The PDK used here is ASAP7 with modified .lib files: the timing, capacitance and power values were changed, while the .lef, .gds and wire RC files are unchanged. All results below are for the modified .lib, and differ from what the original PDK gives.

$ cat src/rtl/spi_port_bridge.sv
// Mode-0 SPI slave turning 24-bit frames into one-cycle read/write strobes for 16-bit ports.
// All SPI pins oversampled in clk; strobes land one clk after the synchronized edge event, no backpressure.
module spi_port_bridge #(
  parameter int NPORTS = 8
) (
  input  logic                   clk,
  input  logic                   rstb,
  input  logic                   sck,
  input  logic                   csb,
  input  logic                   mosi,
  output logic                   miso,
  output logic                   miso_oe,
  output logic [NPORTS-1:0]      read,
  output logic [NPORTS-1:0]      write,
  output logic [15:0]            wdata,
  input  logic [16*NPORTS-1:0]   rdata
);

  typedef enum logic [1:0] {IDLE, CMD, DATA, DONE} state_t;

  state_t              state_q, state_d;
  logic [2:0]          sck_sync_q, sck_sync_d;
  logic [1:0]          csb_sync_q, csb_sync_d;
  logic [1:0]          mosi_sync_q, mosi_sync_d;
  logic                armed_q, armed_d;
  logic [4:0]          bit_cnt_q, bit_cnt_d;
  logic [7:0]          cmd_q, cmd_d;
  logic [15:0]         shift_q, shift_d;
  logic [15:0]         tx_q, tx_d;
  logic [1:0]          ld_q, ld_d;
  logic                miso_q, miso_d;
  logic                miso_oe_q, miso_oe_d;
  logic [NPORTS-1:0]   read_q, read_d;
  logic [NPORTS-1:0]   write_q, write_d;
  logic [15:0]         wdata_q, wdata_d;
  logic [15:0]         rd_slice;

  logic csb_s, mosi_s, sck_rise, sck_fall;

  assign csb_s    = csb_sync_q[1];
  assign mosi_s   = mosi_sync_q[1];
  assign sck_rise = sck_sync_q[1] & ~sck_sync_q[2];
  assign sck_fall = ~sck_sync_q[1] & sck_sync_q[2];

  assign miso    = miso_q;
  assign miso_oe = miso_oe_q;
  assign read    = read_q;
  assign write   = write_q;
  assign wdata   = wdata_q;

  // Unmatched (out-of-range) addresses fall through to zero.
  always_comb begin
    rd_slice = '0;
    for (int i = 0; i < NPORTS; i++) begin
      if (cmd_q[6:0] == 7'(i)) rd_slice = rdata[16*i +: 16];
    end
  end

  always_comb begin
    sck_sync_d  = {sck_sync_q[1:0], sck};
    csb_sync_d  = {csb_sync_q[0], csb};
    mosi_sync_d = {mosi_sync_q[0], mosi};
    // A frame may only start once csb has been seen high since reset.
    armed_d     = armed_q | csb_s;
    miso_oe_d   = armed_q & ~csb_s;
    state_d     = state_q;
    bit_cnt_d   = bit_cnt_q;
    cmd_d       = cmd_q;
    shift_d     = shift_q;
    tx_d        = tx_q;
    ld_d        = {ld_q[0], 1'b0};
    miso_d      = miso_q;
    read_d      = '0;
    write_d     = '0;
    wdata_d     = wdata_q;

    if (csb_s) begin
      state_d   = IDLE;
      bit_cnt_d = '0;
      cmd_d     = '0;
      shift_d   = '0;
      tx_d      = '0;
      ld_d      = '0;
      miso_d    = 1'b0;
    end else begin
      case (state_q)
        IDLE: if (armed_q) state_d = CMD;
        CMD: if (sck_rise) begin
          cmd_d     = {cmd_q[6:0], mosi_s};
          bit_cnt_d = bit_cnt_q + 5'd1;
          if (bit_cnt_q == 5'd7) begin
            state_d = DATA;
            if (cmd_d[7]) begin
              ld_d[0] = 1'b1;
              for (int i = 0; i < NPORTS; i++) begin
                if (cmd_d[6:0] == 7'(i)) read_d[i] = 1'b1;
              end
            end
          end
        end
        DATA: if (sck_rise) begin
          shift_d   = {shift_q[14:0], mosi_s};
          bit_cnt_d = bit_cnt_q + 5'd1;
          if (bit_cnt_q == 5'd23) begin
            state_d = DONE;
            if (!cmd_q[7]) begin
              for (int i = 0; i < NPORTS; i++) begin
                if (cmd_q[6:0] == 7'(i)) begin
                  write_d[i] = 1'b1;
                  wdata_d    = shift_d;
                end
              end
            end
          end
        end
        default: ;
      endcase

      // Capture happens the cycle after the read strobe, well before the 8th fall.
      if (ld_q[1]) begin
        tx_d = rd_slice;
      end else if (sck_fall && (state_q == DATA || state_q == DONE)) begin
        miso_d = tx_q[15];
        tx_d   = {tx_q[14:0], 1'b0};
      end
    end
  end

  always_ff @(posedge clk or negedge rstb) begin
    if (!rstb) begin
      state_q     <= IDLE;
      sck_sync_q  <= '0;
      csb_sync_q  <= '0;
      mosi_sync_q <= '0;
      armed_q     <= 1'b0;
      bit_cnt_q   <= '0;
      cmd_q       <= '0;
      shift_q     <= '0;
      tx_q        <= '0;
      ld_q        <= '0;
      miso_q      <= 1'b0;
      miso_oe_q   <= 1'b0;
      read_q      <= '0;
      write_q     <= '0;
      wdata_q     <= '0;
    end else begin
      state_q     <= state_d;
      sck_sync_q  <= sck_sync_d;
      csb_sync_q  <= csb_sync_d;
      mosi_sync_q <= mosi_sync_d;
      armed_q     <= armed_d;
      bit_cnt_q   <= bit_cnt_d;
      cmd_q       <= cmd_d;
      shift_q     <= shift_d;
      tx_q        <= tx_d;
      ld_q        <= ld_d;
      miso_q      <= miso_d;
      miso_oe_q   <= miso_oe_d;
      read_q      <= read_d;
      write_q     <= write_d;
      wdata_q     <= wdata_d;
    end
  end

endmodule

$ cat config.mk
export PLATFORM = asap7
export DESIGN_NAME = spi_port_bridge
export DESIGN_NICKNAME = d
export VERILOG_FILES = /design/src/rtl/spi_port_bridge.sv
export SDC_FILE = /design/constraint.sdc
export NUM_CORES = 1
export LEC_CHECK = 0
export BC_NLDM_LIB_FILES = /design/modified/asap7sc7p5t_AO_RVT_FF_nldm_211120.lib /design/modified/asap7sc7p5t_INVBUF_RVT_FF_nldm_220122.lib /design/modified/asap7sc7p5t_OA_RVT_FF_nldm_211120.lib /design/modified/asap7sc7p5t_SIMPLE_RVT_FF_nldm_211120.lib /design/modified/asap7sc7p5t_SEQ_RVT_FF_nldm_220123.lib
export BUFFER_PORTS_ARGS = -buffer_cell BUFx2_ASAP7_75t_R
export CORE_AREA = 1 1 14 14.2
export CORNER = BC
export CTS_CLUSTER_DIAMETER = 40
export CTS_CLUSTER_SIZE = 30
export DETAILED_ROUTE_END_ITERATION = 8
export DIE_AREA = 0 0 15 15.2
export PLACE_DENSITY_LB_ADDON = 0.3
export SLEW_MARGIN = 5
export SYNTH_ARGS = -nofsm -noshare
export SYNTH_HDL_FRONTEND = slang
export SYNTH_SLANG_ARGS = --single-unit
$ cat constraint.sdc
# times in ps, capacitances in fF
create_clock -name clk -period 250 [get_ports clk]
set_input_delay 12.5 -clock clk [delete_from_list [all_inputs] [get_ports clk]]
set_output_delay 12.5 -clock clk [all_outputs]
set_load 0.5 [all_outputs]
$ cat asap7_excerpts/config.mk
# Excerpt of asap7/config.mk
# The design's config.mk overrides what is set with ?=.
export DONT_USE_CELLS          = *x1p*_ASAP7* *xp*_ASAP7*
export DONT_USE_CELLS          += SDF* ICG*
export IO_PLACER_H             ?= M4
export IO_PLACER_V             ?= M5
export PLACE_DENSITY ?= 0.60
export MIN_ROUTING_LAYER       ?= M2
export MIN_CLK_ROUTING_LAYER   ?= M4
export MAX_ROUTING_LAYER       ?= M7
$ cat asap7_excerpts/tech.lef
# Excerpt of asap7/lef/asap7_tech_1x_201209.lef
LAYER M1
  TYPE ROUTING ;
  DIRECTION VERTICAL ;
  PITCH 0.036 ;
  WIDTH 0.018 ;
END M1
LAYER M2
  TYPE ROUTING ;
  DIRECTION HORIZONTAL ;
  WIDTH 0.018 ;
  PITCH 0.045 0.036 ;
END M2
LAYER M3
  TYPE ROUTING ;
  DIRECTION VERTICAL ;
  PITCH 0.036 ;
  WIDTH 0.018 ;
END M3
LAYER M4
  TYPE ROUTING ;
  DIRECTION HORIZONTAL ;
  PITCH 0.048 ;
  WIDTH 0.024 ;
END M4
LAYER M5
  TYPE ROUTING ;
  DIRECTION VERTICAL ;
  PITCH 0.048 ;
  WIDTH 0.024 ;
END M5
LAYER M6
  TYPE ROUTING ;
  DIRECTION HORIZONTAL ;
  PITCH 0.064 ;
  WIDTH 0.032 ;
END M6
LAYER M7
  TYPE ROUTING ;
  DIRECTION VERTICAL ;
  PITCH 0.064 ;
  WIDTH 0.032 ;
  TYPE ROUTING ;
  DIRECTION VERTICAL ;
END M7
# Excerpt of asap7/lef/asap7sc7p5t_28_R_1x_220121a.lef
SITE asap7sc7p5t
  CLASS CORE ;
  SIZE 0.054 BY 0.270 ;
END asap7sc7p5t
$ cat asap7_excerpts/setRC.tcl
# Excerpt of asap7/setRC.tcl
# Resistance in kohm and capacitance in fF, per um of wire. Final timing uses extracted values instead.
set_layer_rc -layer M2 -resistance 4.62311E-02 -capacitance 1.84542E-01
set_layer_rc -layer M3 -resistance 3.63251E-02 -capacitance 1.53955E-01
set_layer_rc -layer M4 -resistance 2.03083E-02 -capacitance 1.89434E-01
set_layer_rc -layer M5 -resistance 1.93005E-02 -capacitance 1.71593E-01
set_layer_rc -layer M6 -resistance 1.18619E-02 -capacitance 1.76146E-01
set_layer_rc -layer M7 -resistance 1.25311E-02 -capacitance 1.47030E-01
set_wire_rc -signal -resistance 3.23151E-02 -capacitance 1.73323E-01
set_wire_rc -clock -resistance 5.13971E-02 -capacitance 1.44549E-01
$ cat asap7_excerpts/modified/cells.lib
/* Modified .lib (not the original ASAP7 values) */
/* An excerpt, not the whole library; the values are the modified ones that the flow read. Cells:
   for some kinds of gate, the type with the most total area after synthesis of the first run. It
   also covers part of the worst setup path after synthesis of the first run. Some of that path's
   arcs have their delay table, with only the index points near the path's slews and loads. Where
   several tables fit an arc's edges, the slowest sets its delay; tables that set no delay on this
   path are left out. Further tables are examples, with their first few index points only. All files
   have the units and conditions of the first. Everything else is left out. */
/* /design/modified/asap7sc7p5t_AO_RVT_FF_nldm_211120.lib (modified) */
library (asap7sc7p5t_AO_RVT_FF_nldm_211120) {
  delay_model : table_lookup;
  capacitive_load_unit (1,ff);
  leakage_power_unit : "1pW";
  time_unit : "1ps";
  voltage_unit : "1V";
  input_threshold_pct_fall : 50;
  input_threshold_pct_rise : 50;
  nom_voltage : 0.77;
  output_threshold_pct_fall : 50;
  output_threshold_pct_rise : 50;
  slew_lower_threshold_pct_fall : 10;
  slew_lower_threshold_pct_rise : 10;
  slew_upper_threshold_pct_fall : 90;
  slew_upper_threshold_pct_rise : 90;
  lu_table_template (delay_template_7x7_x1) {
    variable_1 : input_net_transition;
    variable_2 : total_output_net_capacitance;
  }
  power_lut_template (power_template_7x7_x1) {
    variable_1 : input_transition_time;
    variable_2 : total_output_net_capacitance;
  }
  cell (AO21x1_ASAP7_75t_R) {
    area : 0.08748;
    leakage_power () {
      value : 42.6479;
    }
    pin (Y) {
      direction : output;
      function : "(A1 * A2) + (B)";
      max_capacitance : 46.08;
      internal_power () {
        related_pin : "B";
        when : "(!A1 * !A2)";
        rise_power (power_template_7x7_x1) {
          index_1 ("5, 10, 20");
          index_2 ("0.72, 1.44, 2.88");
          values ( \
            "0.10837, 0.113468, 0.117889", \
            "0.103166, 0.107361, 0.111938", \
            "0.10012, 0.103922, 0.108755" \
          );
        }
      }
    }
    pin (A1) {
      direction : input;
      capacitance : 0.533207;
    }
    pin (A2) {
      direction : input;
      capacitance : 0.545389;
    }
    pin (B) {
      direction : input;
      capacitance : 0.545638;
    }
  }
  cell (AO21x2_ASAP7_75t_R) {
    area : 0.10206;
    pin (Y) {
      direction : output;
      function : "(A1 * A2) + (B)";
      max_capacitance : 92.16;
      timing () {
        related_pin : "A2";
        timing_sense : positive_unate;
        timing_type : combinational;
        cell_rise (delay_template_7x7_x1) {
          index_1 ("5, 10, 20");
          index_2 ("1.44, 2.88, 5.76");
          values ( \
            "25.6193, 29.9266, 37.3291", \
            "28.1787, 32.418, 39.8621", \
            "32.6024, 36.8868, 44.2969" \
          );
        }
      }
    }
    pin (A1) {
      direction : input;
      capacitance : 0.532886;
    }
    pin (A2) {
      direction : input;
      capacitance : 0.54658;
    }
    pin (B) {
      direction : input;
      capacitance : 0.546797;
    }
  }
  cell (AO221x1_ASAP7_75t_R) {
    area : 0.1458;
    pin (Y) {
      direction : output;
      function : "(A1 * A2) + (B1 * B2) + (C)";
      max_capacitance : 46.08;
      timing () {
        related_pin : "A1";
        timing_sense : positive_unate;
        timing_type : combinational;
        when : "(A2 * !B1 * !B2 * !C)";
        cell_rise (delay_template_7x7_x1) {
          index_1 ("20, 40");
          index_2 ("0.72, 1.44, 2.88");
          values ( \
            "41.2536, 45.583, 53.0386", \
            "49.9803, 54.3854, 61.8533" \
          );
        }
      }
    }
    pin (A1) {
      direction : input;
      capacitance : 0.450982;
    }
    pin (A2) {
      direction : input;
      capacitance : 0.421582;
    }
    pin (B1) {
      direction : input;
      capacitance : 0.490574;
    }
    pin (B2) {
      direction : input;
      capacitance : 0.462324;
    }
    pin (C) {
      direction : input;
      capacitance : 0.459594;
    }
  }
}
/* /design/modified/asap7sc7p5t_INVBUF_RVT_FF_nldm_220122.lib (modified) */
library (asap7sc7p5t_INVBUF_RVT_FF_nldm_211120) {
  lu_table_template (delay_template_7x7_x1) {
    variable_1 : input_net_transition;
    variable_2 : total_output_net_capacitance;
  }
  cell (BUFx2_ASAP7_75t_R) {
    area : 0.0729;
    leakage_power () {
      value : 50.4476;
    }
    pin (Y) {
      direction : output;
      function : "A";
      max_capacitance : 92.16;
      timing () {
        related_pin : "A";
        timing_sense : positive_unate;
        timing_type : combinational;
        cell_rise (delay_template_7x7_x1) {
          index_1 ("5, 10");
          index_2 ("1.44, 2.88, 5.76");
          values ( \
            "15.5279, 18.3264, 23.2887", \
            "17.3938, 20.1851, 25.1505" \
          );
        }
      }
    }
    pin (A) {
      direction : input;
      capacitance : 0.432782;
    }
  }
  cell (INVx1_ASAP7_75t_R) {
    area : 0.04374;
    leakage_power () {
      value : 15.0035;
    }
    pin (Y) {
      direction : output;
      function : "!A";
      max_capacitance : 46.08;
      timing () {
        related_pin : "A";
        timing_sense : negative_unate;
        timing_type : combinational;
        cell_rise (delay_template_7x7_x1) {
          index_1 ("40, 80");
          index_2 ("1.44, 2.88, 5.76");
          values ( \
            "20.0021, 27.8729, 39.7912", \
            "27.0273, 37.5193, 53.5643" \
          );
        }
      }
    }
    pin (A) {
      direction : input;
      capacitance : 0.526461;
    }
  }
}
/* /design/modified/asap7sc7p5t_OA_RVT_FF_nldm_211120.lib (modified) */
library (asap7sc7p5t_OA_RVT_FF_nldm_211120) {
  lu_table_template (delay_template_7x7_x1) {
    variable_1 : input_net_transition;
    variable_2 : total_output_net_capacitance;
  }
  cell (OA211x2_ASAP7_75t_R) {
    area : 0.11664;
    leakage_power () {
      value : 82.4025;
    }
    pin (Y) {
      direction : output;
      function : "(A1 * B * C) + (A2 * B * C)";
      max_capacitance : 92.16;
      timing () {
        related_pin : "A1";
        timing_sense : positive_unate;
        timing_type : combinational;
        cell_rise (delay_template_7x7_x1) {
          index_1 ("5, 10, 20");
          index_2 ("1.44, 2.88, 5.76");
          values ( \
            "24.1988, 27.8044, 33.7595", \
            "25.9734, 29.4594, 35.4431", \
            "29.3901, 32.9608, 38.922" \
          );
        }
      }
    }
    pin (A1) {
      direction : input;
      capacitance : 0.373405;
    }
    pin (A2) {
      direction : input;
      capacitance : 0.393589;
    }
    pin (B) {
      direction : input;
      capacitance : 0.301542;
    }
    pin (C) {
      direction : input;
      capacitance : 0.30861;
    }
  }
}
/* /design/modified/asap7sc7p5t_SIMPLE_RVT_FF_nldm_211120.lib (modified) */
library (asap7sc7p5t_SIMPLE_RVT_FF_nldm_250407) {
  lu_table_template (delay_template_7x7) {
    variable_1 : input_net_transition;
    variable_2 : total_output_net_capacitance;
  }
  power_lut_template (power_template_7x7) {
    variable_1 : input_transition_time;
    variable_2 : total_output_net_capacitance;
  }
  cell (AND2x2_ASAP7_75t_R) {
    area : 0.08748;
    cell_leakage_power : 70.3699;
    leakage_power () {
      value : 70.3699;
    }
    pin (Y) {
      direction : output;
      function : "(A * B)";
      max_capacitance : 92.16;
      timing () {
        related_pin : "B";
        timing_sense : positive_unate;
        timing_type : combinational;
        cell_rise (delay_template_7x7) {
          index_1 ("10, 20, 40, 80");
          index_2 ("1.44, 2.88, 5.76");
          values ( \
            "20.9697, 24.2453, 29.9196", \
            "24.4629, 27.7369, 33.438", \
            "29.082, 32.4221, 38.1895", \
            "35.091, 38.4923, 44.303" \
          );
        }
      }
      internal_power () {
        related_pin : "B";
        rise_power (power_template_7x7) {
          index_1 ("5, 10, 20");
          index_2 ("1.44, 2.88, 5.76");
          values ( \
            "0.912409, 0.942878, 0.972204", \
            "0.898612, 0.925245, 0.957538", \
            "0.88125, 0.897723, 0.932314" \
          );
        }
      }
    }
    pin (A) {
      direction : input;
      capacitance : 0.559872;
    }
    pin (B) {
      direction : input;
      capacitance : 0.571241;
    }
  }
  cell (AND3x2_ASAP7_75t_R) {
    area : 0.10206;
    pin (Y) {
      direction : output;
      function : "(A * B * C)";
      max_capacitance : 92.16;
      timing () {
        related_pin : "A";
        timing_sense : positive_unate;
        timing_type : combinational;
        cell_rise (delay_template_7x7) {
          index_1 ("20, 40");
          index_2 ("2.88, 5.76, 11.52");
          values ( \
            "35.0766, 41.4273, 52.4745", \
            "40.9452, 47.4227, 58.5571" \
          );
        }
      }
    }
    pin (A) {
      direction : input;
      capacitance : 0.647585;
    }
    pin (B) {
      direction : input;
      capacitance : 0.606212;
    }
    pin (C) {
      direction : input;
      capacitance : 0.639063;
    }
  }
  cell (NAND2x1_ASAP7_75t_R) {
    area : 0.08748;
    cell_leakage_power : 29.2091;
    leakage_power () {
      value : 29.2091;
    }
    pin (Y) {
      direction : output;
      function : "(!A) + (!B)";
      max_capacitance : 46.08;
      timing () {
        related_pin : "A";
        timing_sense : negative_unate;
        timing_type : combinational;
        cell_rise (delay_template_7x7) {
          index_1 ("5, 10, 20");
          index_2 ("0.72, 1.44, 2.88");
          values ( \
            "9.92632, 12.4892, 17.4711", \
            "12.0243, 14.6025, 19.6183", \
            "15.7367, 18.8044, 24.0179" \
          );
        }
      }
    }
    pin (A) {
      direction : input;
      capacitance : 0.949502;
    }
    pin (B) {
      direction : input;
      capacitance : 0.950884;
    }
  }
  cell (NOR2x1_ASAP7_75t_R) {
    area : 0.08748;
    cell_leakage_power : 18.3492;
    leakage_power () {
      value : 18.3492;
    }
    pin (Y) {
      direction : output;
      function : "(!A * !B)";
      max_capacitance : 46.08;
      timing () {
        related_pin : "A";
        timing_sense : negative_unate;
        timing_type : combinational;
        cell_rise (delay_template_7x7) {
          index_1 ("5, 10");
          index_2 ("0.72, 1.44, 2.88");
          values ( \
            "6.72714, 8.60009, 12.2633", \
            "7.93548, 9.86821, 13.5498" \
          );
        }
      }
    }
    pin (A) {
      direction : input;
      capacitance : 1.07855;
    }
    pin (B) {
      direction : input;
      capacitance : 1.09315;
    }
  }
  cell (OR3x1_ASAP7_75t_R) {
    area : 0.08748;
    cell_leakage_power : 56.7892;
    leakage_power () {
      value : 56.7892;
    }
    pin (Y) {
      direction : output;
      function : "(A) + (B) + (C)";
      max_capacitance : 46.08;
      timing () {
        related_pin : "A";
        timing_sense : positive_unate;
        timing_type : combinational;
        cell_rise (delay_template_7x7) {
          index_1 ("5, 10");
          index_2 ("0.72, 1.44");
          values ( \
            "10.6845, 12.9107", \
            "12.1897, 14.4187" \
          );
        }
      }
    }
    pin (A) {
      direction : input;
      capacitance : 0.562178;
    }
    pin (B) {
      direction : input;
      capacitance : 0.527341;
    }
    pin (C) {
      direction : input;
      capacitance : 0.55579;
    }
  }
  cell (TIEHIx1_ASAP7_75t_R) {
    area : 0.04374;
    cell_leakage_power : 0.639986;
    leakage_power () {
      value : 0.639986;
    }
    pin (H) {
      direction : output;
      function : "1";
    }
  }
  cell (XNOR2x2_ASAP7_75t_R) {
    area : 0.16038;
    cell_leakage_power : 80.2698;
    leakage_power () {
      value : 80.2698;
    }
    pin (Y) {
      direction : output;
      function : "(A * B) + (!A * !B)";
      max_capacitance : 92.16;
      timing () {
        related_pin : "A";
        timing_sense : non_unate;
        timing_type : combinational;
        cell_rise (delay_template_7x7) {
          index_1 ("5, 10, 20");
          index_2 ("1.44, 2.88");
          values ( \
            "20.9427, 23.2327", \
            "22.1096, 24.4051", \
            "24.152, 26.4446" \
          );
        }
      }
    }
    pin (A) {
      direction : input;
      capacitance : 0.81168;
    }
    pin (B) {
      direction : input;
      capacitance : 0.760755;
    }
  }
}
/* /design/modified/asap7sc7p5t_SEQ_RVT_FF_nldm_220123.lib (modified) */
library (asap7sc7p5t_SEQ_RVT_FF_nldm_220123) {
  lu_table_template (delay_template_7x7) {
    variable_1 : input_net_transition;
    variable_2 : total_output_net_capacitance;
  }
  power_lut_template (passive_power_template_7x1) {
    variable_1 : input_transition_time;
  }
  cell (DFFASRHQNx1_ASAP7_75t_R) {
    area : 0.37908;
    leakage_power () {
      value : 106.776;
    }
    pin (QN) {
      direction : output;
      function : "IQN";
      max_capacitance : 46.08;
      timing () {
        related_pin : "CLK";
        timing_sense : non_unate;
        timing_type : rising_edge;
        cell_fall (delay_template_7x7) {
          index_1 ("5, 10");
          index_2 ("2.88, 5.76, 11.52");
          values ( \
            "85.097, 102.63, 130.905", \
            "87.896, 105.423, 133.697" \
          );
        }
      }
    }
    pin (CLK) {
      direction : input;
      capacitance : 0.523278;
      internal_power () {
        when : "(!D * !RESETN * !SETN * !QN)";
        rise_power (passive_power_template_7x1) {
          index_1 ("5, 10, 20");
          values ( \
            "0.411435, 0.405482, 0.399716" \
          );
        }
      }
    }
    pin (D) {
      direction : input;
      capacitance : 0.648366;
    }
    pin (RESETN) {
      direction : input;
      capacitance : 0.835025;
    }
    pin (SETN) {
      direction : input;
      capacitance : 1.21104;
    }
    ff (IQN,IQNN) {
      clear : "!SETN";
      clocked_on : "CLK";
      next_state : "!D";
      preset : "!RESETN";
    }
  }
}
The following results are with the modified .lib, not the original.
### Word-level counts from Yosys, hierarchy flattened

Cells that the tools add are included.

* register bits after elaboration: 90
* memories kept: 0
* input bits: 133
* latch bits: 0
* bits in read-only memories: 0
* logic and storage cells: 139
* RAM bits: 0
* output and inout bits: 34

* reduce and logical (&&, ||, !) cells: 20
* eq/ne operators: 25
* $add $sub $neg: 1
* divide/modulo/power cells: 0
* muxes and demuxes: 70
* bitwise gates (word level): 8
* shifts and indexed selects: 0
* multipliers: 0
* magnitude comparators: 0

Operators by type and width (number)
* 16-bit 2-to-1 mux: 19
* 8-bit 2-to-1 mux: 13
* 7-bit by 3-bit == test with 1-bit output (second input constant): 8
* 15-bit 2-to-1 mux: 3
* 7-bit by 2-bit == test with 1-bit output (second input constant): 4
* 1-bit 2-to-1 mux: 25
* 5-bit 2-to-1 mux: 3
* 3-bit inequality test (second input constant): 5
* 7-bit by 1-bit == test with 1-bit output (second input constant): 2
* 7-bit zero test: 2
* 2-bit 2-to-1 mux: 6
* 6-bit AND reduction: 2
* 2-bit nonzero test: 5
* 2-bit AND reduction: 4
* 8-bit nonzero test: 1
* 2-bit case mux with 3 select lines: 1
* 5-bit by 1-bit adder with 5-bit output (second input constant): 1
* 5-bit by 3-bit == test with 1-bit output (second input constant): 1
* 5-bit == test (second input constant): 1
* 2-bit == test (second input constant): 2
* 1-bit inverter: 4
* 4-bit nonzero test: 1
* 1-bit AND: 3
* 3-bit nonzero test: 1
* other kinds (7): 7

### Longest topological paths before layout

Gate-level depths: netlist of the first run.

* word-level depth: 11
* mapped depth: 8
* mapped depth without buffers: 5

### Worst setup path before layout of the first run

Ideal clock, no wire load.

* kind: reg2reg
* start point: register cmd_q[2]
* end point: register tx_q[14]
* period minus slack after synthesis: 292.0 ps
* arrival time: 264.6 ps
* cell stages (with the launch flop): 6
* path slack: -42.0 ps
* cell sequence: DFFASRHQNx1 -> INVx1 -> AND3x2 -> AND2x2 -> AO221x1 -> AO21x2

* cells in the longest elaborated chain, start to end: 11
* elaborated cells on any way between the ends: 18

RTL lines
* start: declaration: RTL line 27 `logic [7:0] cmd_q, cmd_d;`
* start signal: assignment: RTL line 153 `cmd_q <= cmd_d;`
* 7-bit zero test: RTL line 55 `if (cmd_q[6:0] == 7'(i)) rd_slice = rdata[16*i +: 16];`
* 16-bit 2-to-1 mux (7 in a row): RTL line 55
* 16-bit 2-to-1 mux *: RTL line 55
* 16-bit 2-to-1 mux *: RTL line 120 `if (ld_q[1]) begin`
* 16-bit 2-to-1 mux *: RTL line 77 `if (csb_s) begin`
* end signal: assignment: RTL line 155 `tx_q <= tx_d;`
* end: declaration: RTL line 29 `logic [15:0] tx_q, tx_d;`

Mark *: on every way between the ends. The rest lies on a longest branch, timed or not.
A chain may end at the register's enable or synchronous reset.

### Worst setup path after layout of the first run

* start point: register cmd_q[1]
* end point: register tx_q[2]

The elaborated chain is that of the path after synthesis.

### Cells and area after synthesis of the first run, for the excerpt's cell types

Cells by type
* DFFASRHQNx1: number 90, total area 34.117 um2
* AO21x1: number 60, total area 5.249 um2
* AND2x2: number 52, total area 4.549 um2
* BUFx2: number 58, total area 4.228 um2
* NAND2x1: number 40, total area 3.499 um2
* OA211x2: number 30, total area 3.499 um2
* INVx1: number 76, total area 3.324 um2
* AO221x1: number 9, total area 1.312 um2
* NOR2x1: number 14, total area 1.225 um2
* OR3x1: number 7, total area 0.612 um2
* XNOR2x2: number 2, total area 0.321 um2
* AND3x2: number 2, total area 0.204 um2
* AO21x2: number 1, total area 0.102 um2
* TIEHIx1: number 1, total area 0.044 um2
* types not in the excerpt (23): number 164, total area 18.138 um2
* all cells: number 606, total area 80.423 um2

### Worst setup path after synthesis of the first run, arc by arc

Ideal clock, no wire load.

* kind: reg2reg
* launch clock arrival: 0.0 ps

Arcs
* DFFASRHQNx1: pins CLK -> QN, transitions rise -> fall, input transition 0.0 ps, fanout 5, load capacitance 3.93 fF, cell delay 88.7 ps
* INVx1: pins A -> Y, transitions fall -> rise, input transition 57.9 ps, fanout 4, load capacitance 2.50 fF, cell delay 29.8 ps
* AND3x2: pins A -> Y, transitions rise -> rise, input transition 36.7 ps, fanout 8, load capacitance 4.68 fF, cell delay 44.0 ps
* AND2x2: pins B -> Y, transitions rise -> rise, input transition 26.8 ps, fanout 9, load capacitance 4.47 fF, cell delay 32.5 ps
* AO221x1: pins A1 -> Y, transitions rise -> rise, input transition 23.0 ps, fanout 1, load capacitance 0.55 fF, cell delay 41.5 ps
* AO21x2: pins A2 -> Y, transitions rise -> rise, input transition 15.1 ps, fanout 1, load capacitance 0.65 fF, cell delay 28.1 ps

* arrival time: 264.6 ps
* required time: 222.6 ps
* path slack: -42.0 ps

The following results are with the modified .lib, not the original.
==> flow_metrics.env, run 1 <==
export IMPL_status="finished with violations"
export IMPL_violations="negative setup slack"
export IMPL_pwr_density_cell_mw_per_mm2=8700
export IMPL_avgViaCountPerCell=6.62
export IMPL_grt_usage=0.107
export IMPL_arrival_ps=345
export IMPL_portBuffers=166
export IMPL_multi_input_area_um2=39.6
export IMPL_core_area_um2=168
export IMPL_vias=7146
export IMPL_dp_final_hpwl_um=1570
export IMPL_initial_core_util=0.479
export IMPL_synthCells=606
export IMPL_grt_pass1_vias=6711
export IMPL_cap_violations=0
export IMPL_crit_fanout=14
export IMPL_end_kind="flip-flop"
export IMPL_clkTransAtPathRegs_ps=27
export IMPL_drt_iter0_drc=220
export IMPL_clock_path_buffers=2
export IMPL_synthTopCellsByArea="DFFASRHQNx1 (42%), AO21x1 (6.5%), AND2x2 (5.7%)"
export IMPL_grt_max_degree=42
export IMPL_io_pins=167
export IMPL_rows=48
export IMPL_area_growth_pct=43.3
export IMPL_netlist_area_leader_share=0.424
export IMPL_clock_latency_ps=59
export IMPL_cts_tree="done"
export IMPL_setup_viol=47
export IMPL_regArea_um2=34.1
export IMPL_finalCritPeriodShare=1.15
export IMPL_ys_ff_latch=90
export IMPL_root_buffer="BUFx4"
export IMPL_final_cell_mix="BUFx2 (209), DFFASRHQNx1 (90), TIEHIx1 (90), BUFx3 (90), INVx1 (70)"
export IMPL_dieArea_um2=228
export IMPL_hold_path_class="in2reg"
export IMPL_clock_sinks=90
export IMPL_cp_start_kind="flip-flop"
export IMPL_rsz0062_at_grt="true"
export IMPL_cp_data_required_time_ps=306
export IMPL_synth_cell_types=37
export IMPL_first_pass_iters=6
export IMPL_die_w_um=15
export IMPL_setup_worst_path_start="cmd_q[1]"
export IMPL_numCtsBuffers=9
export IMPL_drive_gt1_frac=0.523
export IMPL_final_hold_viol_count=0
export IMPL_gp_congestion=0.596
export IMPL_grt_pass1_wl_um=3170
export IMPL_clock_fmax_mhz=3460
export IMPL_mostFrequentLayoutCell="BUFx2"
export IMPL_nets=1111
export IMPL_syn_area_um2=80.4
export IMPL_antennaDiodeCount=0
export IMPL_htreeDepth=3
export IMPL_tightest_slew_ps=93.9
export IMPL_die_y_um=15.2
export IMPL_critPathKind="reg2reg"
export IMPL_dpl_cell_area_um2=105
export IMPL_wl_m3_um=921
export IMPL_drv_slew=0
export IMPL_worst_r2r_startpoint="cmd_q[1]"
export IMPL_drt_total_wl_um=2000
export IMPL_final_fill_count=854
export IMPL_wl_per_cell_um=1.85
export IMPL_remaining_drc_errors=0
export IMPL_ir_drop_uv=3570
export IMPL_synth_avg_cell_area_um2=0.133
export IMPL_power_leakage_uw=0.0433
export IMPL_yosysTopAreaCell="DFFASRHQNx1"
export IMPL_min_from="rdata[4]"
export IMPL_gr_total_overflow=0
export IMPL_fin_crit_ps=289
export IMPL_ys_seq_area_frac=0.424
export IMPL_max_slew_margin_rel=0.707
export IMPL_synth_warnings=1
export IMPL_setup_slack_ps=-38.6
export IMPL_ant_nets=0
export IMPL_dr_wl_m4_um=269
export IMPL_finalPower_uw=1000
export IMPL_finalClockSkew_ps=3.96
export IMPL_fin_area_um2=115
export IMPL_wl_m2_um=696
cell families after synthesis:
kind of cell    after synthesis  share of synthesized area
buf+inv                     143                      0.106
simple gates                195                      0.225
flops                        90                      0.424
other cells                   1                   0.000544
compound gates              173                      0.236
xor+xnor                      4                    0.00798
area by class of cell:
type	instances	area share
Tap cell	96	0.0243
Clock inverter	7	0.0142
Timing Repair Buffer	338	0.249
Tie cell	90	0.0342
Sequential cell	90	0.296
Clock buffer	9	0.00797
Multi-Input combinational cell	372	0.344
Inverter	77	0.0304
final timing paths:
check	end	slack [ps]	cells after the start
worst min-delay path	tx_q[4]	3	4
worst max-delay path	tx_q[2]	-39	6
max in group asynchronous	tx_q[8]	193	7
min in group asynchronous	wdata[1]	11	6
worst max register to register	tx_q[2]	-39	6
worst min register to register	mosi_sync_q[1]	53	1
stage by stage:
step                utilization  TNS, ps  std cells  hold slack (ps)  setup WS, ps
floorplan                     -     -694        695            -18.3         -33.0
global placement          0.626     -879        996             8.47         -32.1
CTS                       0.677    -1000       1072            0.231         -37.3
global route              0.686    -1361       1079            0.477         -43.1
finish                    0.686    -1142       1079             2.99         -38.6
detailed placement        0.626     -964        996             8.49         -34.0
metal layers:
layer  vias up  GRT usage  part of all wire
M6           0          0                 0
M1        2724          -                 -
M5           0     0.0346             0.054
M3         614      0.206              0.46
M7           -          0                 0
M2        3706      0.247              0.35
M4         102     0.0369              0.13
synth_stat cells, drive strengths merged:
cell,instances
DFFASRHQN,90
INV,77
BUF,66
AO21,61
AND2,53
AND3,42
NAND2,40
OA211,30
OA21,29
AND4,22
NOR2,14
AOI21,12
AO221,9
AO32,8
OAI22,8
AO222,7
OR3,7
OAI21,6
OR4,6
OR2,3
OR5,3
AND5,2
AO22,2
NAND3,2
XNOR2,2
XOR2,2
AOI221,1
NOR3,1
TIEHI,1
what timing repair did:
action / in CTS / in global routing
hold buffers: 40 / 3
gates cloned: 1 / 0
pin swaps: 31 / 15
setup buffers: 19 / 7
gates resized for setup: 28 / 23
endpoints found under the setup margin: 47 / 68
hold endpoints to repair: 39 / 3
worst max-delay path: stages (launching register included):
cell and delay [ps]:
DFFASRHQNx1 94, BUFx6f 30, AND2x2 23, AO21x1 27, AO21x1 30, AO222x2 54, OA21x2 23
sequential cells by signal, summed over array words and instances (netlist names), 2 cells and up:
| register | count |
|---|---|
| shift_q | 15 |
| state_q | 2 |
| tx_q | 16 |
| wdata | 16 |
| cmd_q | 8 |
| write | 8 |
| csb_sync_q | 2 |
| ld_q | 2 |
| sck_sync_q | 3 |
| bit_cnt_q | 5 |
| mosi_sync_q | 2 |
| read | 8 |
power breakdown:
part	switching, uW	internal, uW
logic	91.0	149
clock network	214	128
registers	9.38	412
No activity file was read; power rests on OpenSTA's default activity.
==> inputs of run 2 (changes only) <==
- RECOVER_POWER: default -> 25
The following results are with the modified .lib, not the original.
==> run 2 against run 1 <==
- the run still ends with negative setup slack unresolved
- clock power about the same
- cell count unchanged
- via count down 0.57%
- combinational power about the same
- utilization about the same
- hold slack better by 0.23 ps
- register-to-register slack about the same
- sequential power about the same
- setup slack better by 0.092 ps
- critical path type unchanged
- largest power group unchanged
==> flow_metrics.env, run 2 (synthesis results as in run 1) <==
export IMPL_power_frac_seq=0.420
export IMPL_numCtsBuffers=9
export IMPL_ir_drop_uv=3570
export IMPL_final_fill_count=854
export IMPL_gp_congestion=0.596
export IMPL_cp_data_required_time_ps=306
export IMPL_r2r_end="tx_q[2]"
export IMPL_max_slew_margin_rel=0.674
export IMPL_cp_start_kind="flip-flop"
export IMPL_ant_nets=0
export IMPL_final_cells=1079
export IMPL_violations="negative setup slack"
export IMPL_portBuffers=166
export IMPL_drt_total_wl_um=2000
export IMPL_pwr_share_comb=0.239
export IMPL_htreeDepth=3
export IMPL_area_growth_pct=43.3
export IMPL_dp_final_hpwl_um=1570
export IMPL_drt_iter0_drc=201
export IMPL_arrival_ps=345
export IMPL_hold_path_class="in2reg"
export IMPL_wl_m3_um=933
export IMPL_first_pass_iters=4
export IMPL_grt_pass1_wl_um=3170
export IMPL_finalClockSkew_ps=3.95
export IMPL_nets=1111
export IMPL_rrSetupSlack_ps=-39
export IMPL_die_y_um=15.2
export IMPL_hold_path_depth=4
export IMPL_p_int_uw=688
export IMPL_setup_slack_ps=-38.5
export IMPL_finalCritPeriodShare=1.15
export IMPL_crit_fanout=14
export IMPL_pwr_share_clk=0.341
export IMPL_placed_cells=996
export IMPL_gr_total_overflow=0
export IMPL_cts_tree="done"
export IMPL_end_kind="flip-flop"
export IMPL_grt_pass1_vias=6711
export IMPL_drv_slew=0
export IMPL_avgViaCountPerCell=6.58
export IMPL_power_leakage_uw=0.0433
export IMPL_clock_sinks=90
export IMPL_root_buffer="BUFx4"
export IMPL_io_pins=167
export IMPL_remaining_drc_errors=0
export IMPL_final_hold_viol_count=0
export IMPL_wl_per_cell_um=1.86
export IMPL_dieArea_um2=228
export IMPL_die_w_um=15
export IMPL_fin_crit_ps=289
export IMPL_final_cell_mix="BUFx2 (210), DFFASRHQNx1 (90), TIEHIx1 (90)"
export IMPL_worst_r2r_startpoint="cmd_q[1]"
export IMPL_wl_m2_um=706
export IMPL_initial_core_util=0.479
export IMPL_min_from="rdata[4]"
export IMPL_clock_fmax_mhz=3470
export IMPL_tightest_slew_ps=104
export IMPL_critPathKind="reg2reg"
export IMPL_status="finished with violations"
export IMPL_clkTransAtPathRegs_ps=27
export IMPL_vias=7105
export IMPL_mostFrequentLayoutCell="BUFx2"
export IMPL_switchingPower_uw=315
export IMPL_reg2regPathDepth=6
export IMPL_drive_gt1_frac=0.523
export IMPL_rsz0062_at_grt="true"
export IMPL_grt_max_degree=42
export IMPL_cap_violations=0
export IMPL_rows=48
export IMPL_setup_viol=47
export IMPL_dr_wl_m4_um=256
export IMPL_antennaDiodeCount=0
export IMPL_core_area_um2=168
export IMPL_swShare=0.314
export IMPL_clock_path_buffers=2
export IMPL_clock_latency_ps=59
export IMPL_grt_usage=0.107
export IMPL_pwr_density_cell_mw_per_mm2=8710
export IMPL_timing_hold_ws_ps=3.23
export IMPL_min_to="tx_q[4]"
run 2: cell types whose count changed in the layout (fill, tap and decap cells not counted):
cell / delta
BUFx2: +1
BUFx3: -1
run 2: timing repair:
action / in CTS / in global routing
hold buffers: 40 / 3
hold endpoints to repair: 39 / 3
setup endpoints to repair: 47 / 68
gates cloned: 1 / 0
pin swaps: 31 / 15
resized for setup: 28 / 23
setup buffers: 19 / 7
run 2: power by group through the flow:
| stage | Clock [uW] | Sequential (uW) | Combinational, uW |
|---|---|---|---|
| after floorplan | 0 | 433 | 135 |
| after global placement | 0 | 434 | 217 |
| after detailed placement | 0 | 434 | 219 |
| after CTS | 345 | 421 | 237 |
| after global routing | 360 | 422 | 250 |
| final | 342 | 421 | 240 |
run 2: worst max path at each step:
| stage | startpoint | end | cells after the start | slack (ps) |
|---|---|---|---|---|
| floorplan | cmd_q[2] | tx_q[14] | 5 | -33 |
| global placement | cmd_q[5] | tx_q[3] | 7 | -32 |
| detailed placement | cmd_q[5] | tx_q[3] | 7 | -34 |
| CTS | cmd_q[1] | tx_q[8] | 6 | -37 |
| global route | cmd_q[6] | tx_q[8] | 7 | -43 |
| finish | cmd_q[1] | tx_q[2] | 6 | -39 |
run 2: worst max-delay path: stages (launching register included):
cell and delay [ps]:
DFFASRHQNx1 94, BUFx6f 30, AND2x2 23, AO21x1 27, AO21x1 30, AO222x2 54
OA21x2 23
run 2: per-layer routing:
layer	global-route usage	up-vias	share of wire
M1	-	2724	-
M2	0.247	3711	0.35
M3	0.206	572	0.47
M4	0.0369	98	0.13
M5	0.0346	0	0.053
M6	0	0	0
M7	0	-	0
run 2: metrics by stage:
stage                util  total power [uW]  TNS [ps]  setup slack, ps  area [um^2]
finish              0.686              1000     -1144            -38.5          115
detailed placement  0.626               653      -964            -34.0          105
global placement    0.626               650      -879            -32.1          105
CTS                 0.677              1000     -1000            -37.3          114
global route        0.686              1030     -1361            -43.1          115
floorplan               -               567      -694            -33.0         85.8
run 2: area by class of cell:
cell class	count	area (um^2)	share of cell area
clock inverters	7	1.63	0.0142
well taps	96	2.80	0.0243
repair buffers	338	28.7	0.249
inverters	77	3.50	0.0304
flip-flops and latches	90	34.1	0.296
clock buffers	9	0.919	0.00797
tie cells	90	3.94	0.0342
multi-input cells	372	39.6	0.344
